==> src/rtl/spi_arb_pkg.sv <==
`default_nettype none
// ============================================================================
// spi_arb_pkg -- shared state encoding and sizing helpers for spi_cmd_arbiter
// Rev 1.0
// ============================================================================
package spi_arb_pkg;

  typedef enum logic [2:0] {
    ST_IDLE  = 3'd0,
    ST_ISSUE = 3'd1,
    ST_WAIT  = 3'd2,
    ST_RESP  = 3'd3,
    ST_GAP   = 3'd4
  } arb_state_e;

  localparam int DEF_TIMEOUT_CYCLES = 1024;

  // The first word of a message is the address; the remaining words carry data.
  function automatic int data_w(input int reg_width, input int msg_len);
    return reg_width * (msg_len - 1);
  endfunction

endpackage
`default_nettype wire

==> src/rtl/spi_rr_pick.sv <==
`default_nettype none
// ============================================================================
// spi_rr_pick -- combinational masked round-robin pick (one-hot, index, valid)
// Rev 1.0
// ============================================================================
module spi_rr_pick #(
  parameter int NUM_REQ = 4,
  parameter int IDX_W   = $clog2(NUM_REQ)
) (
  input  logic [NUM_REQ-1:0] req_i,
  input  logic [IDX_W-1:0]   ptr_i,
  output logic [NUM_REQ-1:0] onehot_o,
  output logic [IDX_W-1:0]   idx_o,
  output logic               valid_o
);

  logic [NUM_REQ-1:0] mask;
  logic [NUM_REQ-1:0] masked;
  logic [NUM_REQ-1:0] src;

  always_comb begin
    mask = '0;
    for (int i = 0; i < NUM_REQ; i++) begin
      mask[i] = (i >= int'(ptr_i));
    end
    masked = req_i & mask;
    // Requests at or above the pointer win; otherwise wrap to the lowest one.
    src = (|masked) ? masked : req_i;

    onehot_o = '0;
    idx_o    = '0;
    valid_o  = |req_i;
    for (int i = NUM_REQ - 1; i >= 0; i--) begin
      if (src[i]) begin
        onehot_o    = '0;
        onehot_o[i] = 1'b1;
        idx_o       = IDX_W'(i);
      end
    end
  end

endmodule
`default_nettype wire

==> src/rtl/spi_cmd_arbiter.sv <==
`default_nettype none
// ============================================================================
// spi_cmd_arbiter -- round-robin sharing of one SPI register engine among
// NUM_REQ requesters. Optional watchdog: define SPI_ARB_TIMEOUT_EN.
// Rev 1.0
// ============================================================================
module spi_cmd_arbiter
  import spi_arb_pkg::*;
#(
  parameter int REG_WIDTH      = 8,
  parameter int MSG_LEN        = 2,
  parameter int NUM_REQ        = 4,
  parameter int TIMEOUT_CYCLES = DEF_TIMEOUT_CYCLES,
  localparam int DATA_W        = data_w(REG_WIDTH, MSG_LEN)
) (
  input  logic                          clk,
  input  logic                          rstn,
  input  logic [NUM_REQ-1:0]            req,
  input  logic [NUM_REQ*REG_WIDTH-1:0]  req_addr,
  input  logic [NUM_REQ*DATA_W-1:0]     req_wdata,
  output logic [NUM_REQ-1:0]            gnt,
  output logic [NUM_REQ-1:0]            done,
  output logic [DATA_W-1:0]             rdata,
  output logic                          err,
  output logic                          busy,
  output logic                          spi_new_command,
  output logic [REG_WIDTH-1:0]          spi_addr,
  output logic [DATA_W-1:0]             spi_wdata,
  input  logic [DATA_W-1:0]             spi_rdata,
  input  logic                          spi_done,
  output logic                          spi_fault
);

  localparam int IDX_W = $clog2(NUM_REQ);

  if (NUM_REQ < 2 || NUM_REQ > 8 || MSG_LEN < 2 ||
      TIMEOUT_CYCLES < 1 || TIMEOUT_CYCLES > 65535) begin : g_bad_param
    $error("spi_cmd_arbiter: parameter out of range");
  end

  arb_state_e            state_q;
  logic [NUM_REQ-1:0]    gnt_q;
  logic [NUM_REQ-1:0]    done_q;
  logic [IDX_W-1:0]      idx_q;
  logic [IDX_W-1:0]      rr_ptr_q;
  logic [DATA_W-1:0]     rdata_q;
  logic [REG_WIDTH-1:0]  addr_q;
  logic [DATA_W-1:0]     wdata_q;
  logic                  cmd_q;
  logic                  busy_q;
  logic                  fault_w;

  logic [NUM_REQ-1:0]    pick_oh;
  logic [IDX_W-1:0]      pick_idx;
  logic                  pick_valid;

  spi_rr_pick #(
    .NUM_REQ (NUM_REQ),
    .IDX_W   (IDX_W)
  ) u_pick (
    .req_i    (req),
    .ptr_i    (rr_ptr_q),
    .onehot_o (pick_oh),
    .idx_o    (pick_idx),
    .valid_o  (pick_valid)
  );

`ifdef SPI_ARB_TIMEOUT_EN
  logic        err_q;
  logic        fault_q;
  logic [15:0] wait_cnt_q;
  assign fault_w   = fault_q;
  assign err       = err_q;
  assign spi_fault = fault_q;
`else
  assign fault_w   = 1'b0;
  assign err       = 1'b0;
  assign spi_fault = 1'b0;
`endif

  always_ff @(posedge clk or negedge rstn) begin
    if (!rstn) begin
      state_q  <= ST_IDLE;
      gnt_q    <= '0;
      done_q   <= '0;
      idx_q    <= '0;
      rr_ptr_q <= '0;
      rdata_q  <= '0;
      addr_q   <= '0;
      wdata_q  <= '0;
      cmd_q    <= 1'b0;
      busy_q   <= 1'b0;
`ifdef SPI_ARB_TIMEOUT_EN
      err_q      <= 1'b0;
      fault_q    <= 1'b0;
      wait_cnt_q <= '0;
`endif
    end else begin
      cmd_q  <= 1'b0;
      done_q <= '0;
`ifdef SPI_ARB_TIMEOUT_EN
      err_q  <= 1'b0;
`endif
      case (state_q)
        ST_IDLE: begin
          if (pick_valid && !fault_w) begin
            gnt_q   <= pick_oh;
            idx_q   <= pick_idx;
            addr_q  <= req_addr[int'(pick_idx)*REG_WIDTH +: REG_WIDTH];
            wdata_q <= req_wdata[int'(pick_idx)*DATA_W +: DATA_W];
            busy_q  <= 1'b1;
            state_q <= ST_ISSUE;
          end
        end
        ST_ISSUE: begin
          cmd_q   <= 1'b1;
`ifdef SPI_ARB_TIMEOUT_EN
          wait_cnt_q <= '0;
`endif
          state_q <= ST_WAIT;
        end
        ST_WAIT: begin
          if (spi_done) begin
            rdata_q <= spi_rdata;
            done_q  <= gnt_q;
            state_q <= ST_RESP;
          end
`ifdef SPI_ARB_TIMEOUT_EN
          else if (wait_cnt_q == 16'(TIMEOUT_CYCLES - 1)) begin
            // Fault latches until reset so a hung engine is never re-issued.
            rdata_q <= '0;
            done_q  <= gnt_q;
            err_q   <= 1'b1;
            fault_q <= 1'b1;
            state_q <= ST_RESP;
          end else begin
            wait_cnt_q <= wait_cnt_q + 16'd1;
          end
`endif
        end
        ST_RESP: begin
          gnt_q    <= '0;
          rr_ptr_q <= (idx_q == IDX_W'(NUM_REQ - 1)) ? '0 : idx_q + 1'b1;
          state_q  <= ST_GAP;
        end
        ST_GAP: begin
          busy_q  <= 1'b0;
          state_q <= ST_IDLE;
        end
        default: begin
          busy_q  <= 1'b0;
          state_q <= ST_IDLE;
        end
      endcase
    end
  end

  assign gnt             = gnt_q;
  assign done            = done_q;
  assign rdata           = rdata_q;
  assign busy            = busy_q;
  assign spi_new_command = cmd_q;
  assign spi_addr        = addr_q;
  assign spi_wdata       = wdata_q;

endmodule
`default_nettype wire

==> config.mk <==
export PLATFORM = ihp-sg13g2
export DESIGN_NAME = spi_cmd_arbiter
export DESIGN_NICKNAME = d
export VERILOG_FILES = /design/src/rtl/spi_arb_pkg.sv /design/src/rtl/spi_rr_pick.sv /design/src/rtl/spi_cmd_arbiter.sv
export SDC_FILE = /design/constraint.sdc
export NUM_CORES = 1
export LEC_CHECK = 0
export BUFFER_PORTS_ARGS = -buffer_cell sg13g2_buf_4
export CAP_MARGIN = 10
export CORE_MARGIN = 18
export CORE_UTILIZATION = 44
export CTS_BUF_LIST = sg13g2_buf_2
export DETAILED_ROUTE_END_ITERATION = 8
export GPL_ROUTABILITY_DRIVEN = 0
export PLACE_DENSITY = 0.76
export SKIP_CTS_REPAIR_TIMING = 1
export SLEW_MARGIN = 15
export SYNTH_ARGS = -nofsm -noshare
export SYNTH_HDL_FRONTEND = slang
export SYNTH_HIERARCHICAL = 1
export SYNTH_SLANG_ARGS = --single-unit
==> constraint.sdc <==
create_clock -name clk -period 1.45 [get_ports clk]
set_clock_uncertainty 0.2 [all_clocks]
set_input_delay 0.29 -clock clk [delete_from_list [all_inputs] [get_ports clk]]
set_output_delay 0.29 -clock clk [all_outputs]
set_load 0.05 [all_outputs]
Yosys cells after proc, flatten, opt, wreduce, memory -nomap -nowiden
Index checks and enable logic that the tools add are counted.
{"block": "totals", "elab_cells": 54, "reg_bits": 41, "output_inout_bits": 36}
{"block": "classes", "add_sub_neg": 1, "magnitude_cmp": 3, "n_mux": 20, "bitwise_logic": 2, "n_reduce_logical": 10, "eq_ne": 6, "shift": 2}
{"operator": "variable part select 32 x 6 -> 8 bit", "count": 2}
{"operator": "2-to-1 mux 4 bit", "count": 8}
{"operator": "case mux 3 bit (4 select lines)", "count": 1}
{"operator": "2-to-1 mux 2 bit", "count": 5}
{"operator": "AND reduction 2 bit", "count": 5}
{"operator": "case mux 4 bit (2 select lines)", "count": 1}
{"operator": "OR reduction 4 bit", "count": 2}
{"operator": "equality test 3 x 2 -> 1 bit, second input constant", "count": 2}
{"operator": "2-to-1 mux 3 bit", "count": 2}
{"operator": "AND 4 bit", "count": 1}
{"operator": ">= comparator 1 x 2 -> 1 bit, first input constant", "count": 2}
{"operator": "!= test 2 bit, second input constant", "count": 2}
{"operator": "equality test 3 x 1 -> 1 bit, second input constant", "count": 1}
{"operator": "zero test 3 bit", "count": 1}
{"operator": "OR reduction 3 bit", "count": 1}
{"operator": "adder 2 x 1 -> 2 bit, second input constant", "count": 1}
{"operator": "equality test 2 bit, second input constant", "count": 1}
{"operator": ">= comparator 2 bit, first input constant", "count": 1}
{"operator": "2-to-1 mux 1 bit", "count": 2}
{"operator": "case mux 1 bit (2 select lines)", "count": 1}
{"operator": "nonzero test 2 bit", "count": 1}
{"operator": "NOT 1 bit", "count": 1}

Depth between registers and ports, before layout
Gate-level depths: netlist of run 1.
{"block": "logic_depth", "depth_word": 10, "depth_mapped": 7, "mapped_depth_nobuf": 5}

Cells and area by module
The synthesis of run 1 kept the hierarchy.
{"module": "spi_cmd_arbiter", "area_each_um2": 3574.4, "instances": 1, "cells_per_inst": 125, "seq_area_each_um2": 2008.5}
{"module": "spi_rr_pick", "area_each_um2": 292.1, "instances": 1, "cells_per_inst": 33, "seq_area_each_um2": 0.0}

Worst setup path after synthesis of run 1
Ideal clock, no wire load.
{"block": "synth_timing", "kind": "input to register", "from": "input port req[0]", "to": "register addr_q[0] (netlist: spi_addr[0])", "arrival_time_ns": 1.138, "setup_slack_ns": -0.011, "path_buffers": 2, "stages": 6, "setup_ns": 0.123, "cell_sequence": "nor2b_1 a221oi_1 buf_8 buf_8 mux4_1 mux2_1"}
{"block": "synth_via", "elab_chain_cells": 8, "word_cells_on_any_way": 10, "classes_between": "1 x shift; 5 x mux; 1 x bitwise; 3 x reduce/logical"}
{"item": "from (decl)", "line": "spi_cmd_arbiter.sv:18", "source": "input logic [NUM_REQ-1:0] req,"}
{"item": "AND 4 bit", "line": "spi_rr_pick.sv:26", "source": "masked = req_i & mask;"}
{"item": "OR reduction 4 bit", "line": "spi_rr_pick.sv:28", "source": "src = (|masked) ? masked : req_i;"}
{"item": "2-to-1 mux 4 bit (*)", "line": "spi_rr_pick.sv:28"}
{"item": "2-to-1 mux 2 bit (3 in series)", "line": "spi_rr_pick.sv:34", "source": "if (src[i]) begin"}
{"item": "2-to-1 mux 2 bit (*)", "line": "spi_rr_pick.sv:34"}
{"item": "named net pick_idx[0]", "line": "spi_cmd_arbiter.sv:54", "source": "logic [IDX_W-1:0] pick_idx;"}
{"item": "variable part select 32 x 6 -> 8 bit (*)", "line": "spi_cmd_arbiter.sv:109", "source": "addr_q <= req_addr[int'(pick_idx)*REG_WIDTH +: REG_WIDTH];"}
{"item": "to (signal assigned)", "line": "spi_cmd_arbiter.sv:109"}
{"item": "to (decl)", "line": "spi_cmd_arbiter.sv:47", "source": "logic [REG_WIDTH-1:0] addr_q;"}
The timed path passes the listed nets; every way through them passes the cells marked *.
A chain may end at the register's enable or synchronous reset.

Worst setup path after layout of run 1
{"block": "layout_timing", "from": "register rr_ptr_q[1]", "to": "register wdata_q[0] (netlist: spi_wdata[0])"}
{"block": "layout_via", "elab_chain_cells": 9, "word_cells_on_any_way": 11, "classes_between": "3 x order compare; 1 x shift; 5 x mux; 1 x bitwise; 1 x reduce/logical"}
{"item": "from (decl)", "line": "spi_cmd_arbiter.sv:45", "source": "logic [IDX_W-1:0] rr_ptr_q;"}
{"item": "from (signal assigned)", "line": "spi_cmd_arbiter.sv:143", "source": "rr_ptr_q <= (idx_q == IDX_W'(NUM_REQ - 1)) ? '0 : idx_q + 1'b1;"}
{"item": ">= comparator 1 x 2 -> 1 bit or >= comparator 2 bit (tied branches)", "line": "spi_rr_pick.sv:24", "source": "mask[i] = (i >= int'(ptr_i));"}
{"item": "AND 4 bit (*)", "line": "spi_rr_pick.sv:26"}
{"item": "OR reduction 4 bit", "line": "spi_rr_pick.sv:28"}
{"item": "2-to-1 mux 4 bit (*)", "line": "spi_rr_pick.sv:28"}
{"item": "2-to-1 mux 2 bit (3 in series)", "line": "spi_rr_pick.sv:34"}
{"item": "2-to-1 mux 2 bit (*)", "line": "spi_rr_pick.sv:34"}
{"item": "named net pick_idx[1]", "line": "spi_cmd_arbiter.sv:54"}
{"item": "variable part select 32 x 6 -> 8 bit (*)", "line": "spi_cmd_arbiter.sv:110", "source": "wdata_q <= req_wdata[int'(pick_idx)*DATA_W +: DATA_W];"}
{"item": "to (signal assigned)", "line": "spi_cmd_arbiter.sv:110"}
{"item": "to (decl)", "line": "spi_cmd_arbiter.sv:48", "source": "logic [DATA_W-1:0] wdata_q;"}
Marks and branches as above.

==> results.toml, run 1 <==
[drt]
firstDrtPassIters = 4
antenna_left = 0
drt_iter0_markers = 82
via_per_inst = 5.10
drc_errors = 0
vias = 1728
metal4_wirelength_um = 106
drt-total-wl_mm = 9.04
wirelength_metal2_mm = 4.92
wl_per_cell_um = 26.7
dr_wl_metal3_mm = 4.01

[sta]
drv_slew = 0
rsz0062_at_grt = "yes"
holdWs_ns = 0.0475
hold_viol_final = 0
drv_fanout = 0
min_period_ns = 1.42
max_freq_mhz = 704
worst_pin_slew_ns = 0.228
period_share_pct = 97.9
slew_headroom_pct = 90.9
setup_viol = 0

[die]
fp.dieH_um = 130
die_area_um2 = 16800
initial_core_util_pct = 45.8
rows = 24
core-area_um2 = 8450
ios = 115
die_x_um = 130
taps = 0

[worst_setup_path]
crit_path_top_delay_cell = "dfrbpq_2"
max_stage_delay_ns = 0.25
critPathLaunchType = "flip-flop"
path_cells = "nor2b_2 -> a21oi_1 -> a221oi_1 -> buf_4 -> buf_2 -> mux4_1 -> mux2_1"
cp.arrival_ns = 1.37
critical_path_class = "reg -> reg"
crit_required_ns = 1.40
critPathMaxFanout = 8
worst-path-buf-inv = 2
crit_start = "rr_ptr_q[1]"
r2r_start = "rr_ptr_q[1]"
endpoint_kind = "flip-flop"
cpLargestDelayFamily = "buffers and inverters"

[power]
clkPwrFrac_pct = 6.6
ir_drop_v = 0.0108
netSwitchingFraction_pct = 31.3
p_sw_mw = 1.86
p_int_mw = 4.07
p_seq_share_pct = 41.7
combinationalPowerShare_pct = 51.8
power_mw = 5.92
power.leakage_nw = 205
power_density_nw_per_um2 = 949

[clock_network]
insertion_delay_ns = 0.26
clock_path_buffers = 2
root_buffer = "buf_2"
htree_levels = 3
cts_buffers = 9
clk_pin_slew_ns = 0.07
cts_tree = "done"
numClockSinks = 41

[job]
maxCapViolCount = 0

[synth]
synth_top_area_share_pct = 51.9
synth_seq_area_share_pct = 51.9
post-synth-top-count-cell = "dfrbpq_1"
synthTopCellsByCount = "41 x dfrbpq_1, 27 x mux2_1, 16 x mux4_1, 10 x nor2_1, 9 x and2_1"
synth_area_per_cell_um2 = 24.5
synth.area.top_cells = "dfrbpq_1 52%, mux4_1 16%, mux2_1 13%"
yosys_register_bits = 41
synth_area_um2 = 3870
syn_inst = 158
synth_top_area_cell = "dfrbpq_1"
ys_types = 26
synth_ff_type = "dfrbpq_1"
ys_warn_count = 4

[cells_and_area]
drive_gt1_share_pct = 44.0
area_delta_synth_final_pct = 61.4
num_antenna_cells = 0
n_fill_cell = 343
nets = 413
multiInputGateArea_um2 = 1680
regArea_um2 = 2010

[min_path]
worstHoldPathType = "in -> async"

[global_route]
grt_pass1_vias = 1914
grt_pass1_wl_mm = 13.5
overflow = 0
grt_usage_pct = 7.32
antenna_found_initial = 0
grt_max_degree = 9

[place]
io_buffers = 112
dp.final_hpwl_mm = 7.26

[status]
status = "complete, no violations"
==> power groups by stage <==
stage	Sequential [mW]	Clock (mW)	Combinational (mW)
after global routing	2.52	0.456	3.24
after detailed placement	2.49	0	2.94
after global placement	2.49	0	2.90
final	2.47	0.388	3.07
after floorplan	3.11	0	1.28
after CTS	2.47	0.404	2.94
==> path summary, 6_finish.rpt <==
check / slack (ns) / depth (start not counted) / endpoint
setup / recovery: 0.03 / 7 / spi_wdata[0]
hold / removal: 0.05 / 1 / spi_wdata[3]
setup reg to reg: 0.03 / 7 / spi_wdata[0]
hold reg to reg: 0.09 / 1 / done[0]
max in group asynchronous: 0.71 / 2 / spi_addr[5]
min in group clk: 0.09 / 1 / done[0]
==> kinds of logic after synthesis <==
logic type,share of synthesized area (%)
other,0.188
AOI/OAI and AO/OA,3.85
xor gates and xnor gates,0.751
muxes,30.0
and+or+nand+nor,8.54
buffers and inverters,4.74
DFF,51.9
==> state kept, by name, indices dropped and copies added (netlist names) <==
register,cells
busy,1
done,4
gnt,4
idx_q,2
rdata,8
rr_ptr_q,2
spi_addr,8
spi_new_command,1
spi_wdata,8
state_q,3
==> layer usage <==
metal / global-route usage, % / part of all wire (%) / vias to the layer above
Metal3: 11.5 / 44 / 24
Metal1: - / - / 977
Metal5: 0 / 0 / -
Metal2: 18.7 / 54 / 727
Metal4: 0 / 1.2 / 0
==> final cells by class <==
| type | instances | share of cell area, % |
|---|---|---|
| Clock buffer | 9 | 1.31 |
| Clock inverter | 7 | 0.611 |
| Inverter | 7 | 0.727 |
| Multi-Input combinational cell | 99 | 27.0 |
| Sequential cell | 41 | 32.2 |
| Tie cell | 2 | 0.233 |
| Timing Repair Buffer | 174 | 37.9 |
==> through the flow <==
stage               setup WS (ns)  utilization [%]  cell area (um2)  std cells  setup TNS [ns]
finish                     0.0303             73.9             6240        339               0
global route              -0.0776             73.9             6240        339          -0.390
CTS                       -0.0417             70.1             5930        318          -0.432
detailed placement         -0.116             68.7             5810        302           -1.43
global placement          -0.0988             68.7             5810        302           -1.29
floorplan                  0.0137                -             3900        159               0
==> placed cells by master (no fill, tap or decap), types with 2 or more instances in the layout <==
master	n
a221oi_1	4
a21oi_1	4
mux2_1	27
and2_1	9
buf_16	3
nor2_1	10
nand2_1	5
dlygate4sd3_1	8
o21ai_1	5
tielo	2
buf_2	13
dfrbpq_1	39
buf_8	5
mux2_2	3
nor2b_1	2
dfrbpq_2	2
nand2b_1	3
xnor2_1	2
buf_1	40
nand2_2	2
buf_4	114
inv_1	12
mux4_1	16
Power figures use the tool's default switching activity.
==> run 2: changes to the inputs <==
- CELL_PAD_IN_SITES_DETAIL_PLACEMENT: not set -> 0
- CELL_PAD_IN_SITES_GLOBAL_PLACEMENT: not set -> 2
- CORE_UTILIZATION: 44 -> 29
==> results.toml, run 2 (synthesis results as in run 1) <==
[cells_and_area]
fin_util_pct = 46.7
layout.cells.non_filler = 329
final_common_cell = "buf_4"
layout_common_cells = "115 x buf_4, 39 x dfrbpq_1, 28 x buf_1, 27 x mux2_1, 17 x buf_2"
drive_gt1_share_pct = 45.0
num_antenna_cells = 0
final_area_um2 = 6100
area_delta_synth_final_pct = 57.8
nets = 403

[global_route]
grt_pass1_vias = 1938
overflow = 0
grt_usage_pct = 5.43
antenna_found_initial = 0
grt_pass1_wl_mm = 13.7
grt_max_degree = 9

[place]
placed_area_um2 = 5810
io_buffers = 112
place_inst = 302
dp.final_hpwl_mm = 7.57

[worst_setup_path]
critPathLaunchType = "flip-flop"
crit_top_cell = "buf_2"
crit_path_top_delay_cell = "dfrbpq_2"
crit_required_ns = 1.39
max_stage_delay_ns = 0.23
critPathMaxFanout = 8
endpoint_kind = "flip-flop"
cp.arrival_ns = 1.37
path_cells = "buf_2 -> nand2_1 -> o21ai_1 -> a221oi_1 -> buf_2 -> buf_8 -> mux4_1 -> mux2_1"
critical_path_class = "reg -> reg"

[die]
initial_core_util_pct = 29.6
rows = 30
ios = 115
die_x_um = 151
taps = 0
core-area_um2 = 13100
fp.dieH_um = 151
die_area_um2 = 22900

[drt]
drt_iter0_markers = 46
wl_per_cell_um = 27.8
dr_wl_metal3_mm = 4.42
drt-total-wl_mm = 9.16
antenna_left = 0
metal4_wirelength_um = 31
drc_errors = 0
wirelength_metal2_mm = 4.71
vias = 1643
via_per_inst = 4.99
firstDrtPassIters = 4

[clock_network]
numClockSinks = 41
root_buffer = "buf_2"
htree_levels = 3
insertion_delay_ns = 0.25
clock_path_buffers = 2
clk_pin_slew_ns = 0.07
cts_buffers = 9
cts_tree = "done"

[sta]
drv_slew = 0
drv_fanout = 0
period_share_pct = 98.6
slew_headroom_pct = 90.8
hold_viol_final = 0
rsz0062_at_grt = "yes"
setup_viol = 0
max_freq_mhz = 699
worst_pin_slew_ns = 0.230
min_period_ns = 1.43

[job]
maxCapViolCount = 0

[power]
power.leakage_nw = 489
power_density_nw_per_um2 = 950
ir_drop_v = 0.00991

[status]
status = "complete, no violations"

[min_path]
worstHoldPathType = "in -> async"
==> run 2: area by class of cell <==
class | instances | area (um2)
fill | 750 | 6960
timing repair buffer | 164 | 2240
sequential | 41 | 2010
multi-input combinational | 99 | 1670
clock buffer | 9 | 81.6
inverter | 7 | 43.5
clock inverter | 7 | 38.1
tie | 2 | 14.5
==> run 2: worst paths after layout <==
kind / startpoint / to / slack, ns / cells past startpoint
min reg2reg: busy / busy / 0.09 / 2
max in group asynchronous: rstn / rdata[1] / 0.71 / 2
min: rstn / done[1] / 0.05 / 1
max: rr_ptr_q[1] / spi_addr[3] / 0.02 / 8
max reg2reg: rr_ptr_q[1] / spi_addr[3] / 0.02 / 8
min in group clk: spi_rdata[5] / rdata[5] / 0.05 / 2
==> run 2: per-layer routing <==
layer	share of wire (%)	track usage, %
Metal5	0	0
Metal4	0.34	0.0989
Metal3	48	9.32
Metal2	51	12.7
==> run 2: power breakdown <==
part / switching, mW / internal, mW / total, mW
clock: 0.248 / 0.137 / 0.385
combinational: 1.34 / 1.61 / 2.95
sequential: 0.214 / 2.25 / 2.46
total: 1.80 / 3.99 / 5.80
==> run 2: critical path, delay by kind of cell, from the launching register on <==
family | cells | cell delay [ns]
AOI/OAI and AO/OA | 2 | 0.21
muxes | 2 | 0.25
and+or+nand+nor | 1 | 0.06
DFF | 1 | 0.23
buffers and inverters | 3 | 0.37
==> run 2: through the flow <==
step / hold slack, ns / power (mW) / worst slack [ns] / TNS, ns
2_1_floorplan: 0.0773 / 4.39 / 0.0137 / 0
3_3_place_gp: 0.0768 / 5.42 / -0.107 / -1.54
3_5_place_dp: 0.0800 / 5.44 / -0.113 / -1.61
4_1_cts: 0.0124 / 5.83 / -0.0413 / -0.456
5_1_grt: 0.00223 / 6.10 / -0.0515 / -0.544
6_report: 0.0475 / 5.80 / 0.0199 / 0
==> run 3: changes to the inputs <==
- CORE_UTILIZATION: 29 -> 32
- PLACE_DENSITY: 0.76 -> 0.8
- clock period: 1.45 -> 1.6 ns (I/O delays scaled with it)
==> results.toml, run 3 (synthesis results as in run 1) <==
[worst_setup_path]
cp.arrival_ns = 1.41
endpoint_kind = "flip-flop"
crit_top_cell = "buf_8"
critical_path_class = "reg -> reg"
crit_path_top_delay_cell = "dfrbpq_2"
crit_required_ns = 1.55
critPathLaunchType = "flip-flop"
path_cells = "inv_1 -> a221oi_1 -> buf_8 -> buf_8 -> mux4_1 -> mux2_1"
critPathMaxFanout = 8
max_stage_delay_ns = 0.25

[status]
status = "complete, no violations"

[sta]
drv_slew = 0
fin_ws_ns = 0.138
min_period_ns = 1.46
max_freq_mhz = 684
holdWs_ns = 0.0530
worst_pin_slew_ns = 0.221
setup_viol = 0
slew_headroom_pct = 91.2
rsz0062_at_grt = "no"
hold_viol_final = 0
period_share_pct = 91.4
drv_fanout = 0

[clock_network]
clock_path_buffers = 2
root_buffer = "buf_2"
cts_tree = "done"
clk_pin_slew_ns = 0.07
insertion_delay_ns = 0.26
cts_buffers = 9
htree_levels = 3
numClockSinks = 41

[drt]
vias = 1570
antenna_left = 0
via_per_inst = 5.15
firstDrtPassIters = 4
wl_per_cell_um = 27.9
drt_iter0_markers = 41
drc_errors = 0
drt-total-wl_mm = 8.50

[job]
maxCapViolCount = 0

[power]
power_density_nw_per_um2 = 878
power_mw = 5.08
ir_drop_v = 0.00671
power.leakage_nw = 410

[global_route]
grt-busiest-layer = "Metal2"
overflow = 0
grt_pass1_vias = 1923
use_metal3_pct = 9.83
grt_max_degree = 9
grt_usage_pct = 5.69
grtUsagemetal4_pct = 0
antenna_found_initial = 0
grt_pass1_wl_mm = 13.2
use_metal2_pct = 13.4

[place]
dp_slack_ns = -0.0192
io_buffers = 112
dp.final_hpwl_mm = 7.20
placed_area_um2 = 5670

[die]
die_x_um = 146
rows = 28
fp.dieH_um = 146
initial_core_util_pct = 33.4
taps = 0
core-area_um2 = 11600
ios = 115
die_area_um2 = 21300

[cells_and_area]
nets = 379
n_fill_cell = 651
layout_common_cells = "112 x buf_4, 39 x dfrbpq_1, 27 x mux2_1, 22 x buf_1, 16 x mux4_1"
regArea_um2 = 2010
final_area_um2 = 5790
num_antenna_cells = 0
multiInputGateArea_um2 = 1670
final_common_cell = "buf_4"
area_delta_synth_final_pct = 49.8
drive_gt1_share_pct = 44.9

[min_path]
worstHoldPathType = "in -> reg"
run 3: power by group:
| part | internal [mW] | switching, mW | total, mW |
|---|---|---|---|
| logic | 1.33 | 1.16 | 2.49 |
| registers | 2.03 | 0.199 | 2.23 |
| clock network | 0.124 | 0.232 | 0.357 |
| total | 3.49 | 1.60 | 5.08 |
run 3: path summary, 6_finish.rpt:
check,startpoint,end,slack (ns),cells past startpoint
max,rr_ptr_q[1],spi_addr[4],0.14,6
min,spi_rdata[1],rdata[1],0.05,2
max reg2reg,rr_ptr_q[1],spi_addr[4],0.14,6
min reg2reg,gnt[2],done[2],0.10,1
max in group asynchronous,rstn,spi_addr[6],0.85,2
min in group asynchronous,rstn,idx_q[0],0.06,1
run 3: worst max-delay path: cells and delay by family, from the launching register on:
family	cells	cell delay (ns)
buffers and inverters	3	0.36
multiplexers	2	0.33
flip-flops	1	0.25
AO/OA/AOI/OAI	1	0.22
run 3: area by class of cell:
cell class              instances  share of cell area, %
repair buffers                140                   33.4
clock inverters                 7                  0.658
clock buffers                   9                   1.41
tie cells                       2                  0.251
inverters                       7                  0.752
multi-input cells              99                   28.8
flip-flops and latches         41                   34.7
run 3: through the flow:
stage	std cells	utilization [%]	setup TNS [ns]
after floorplan	159	-	0
after global placement	289	48.9	-0.222
after detailed placement	289	48.9	-0.104
after CTS	305	50.0	0
after global routing	305	50.0	0
final	305	50.0	0
run 3: metal layers:
metal	up-vias	wire length, um	share of wire, %
Metal3	4	4100	48
Metal4	0	41	0.48
Metal5	-	0	0
Metal1	905	-	-
Metal2	661	4350	51
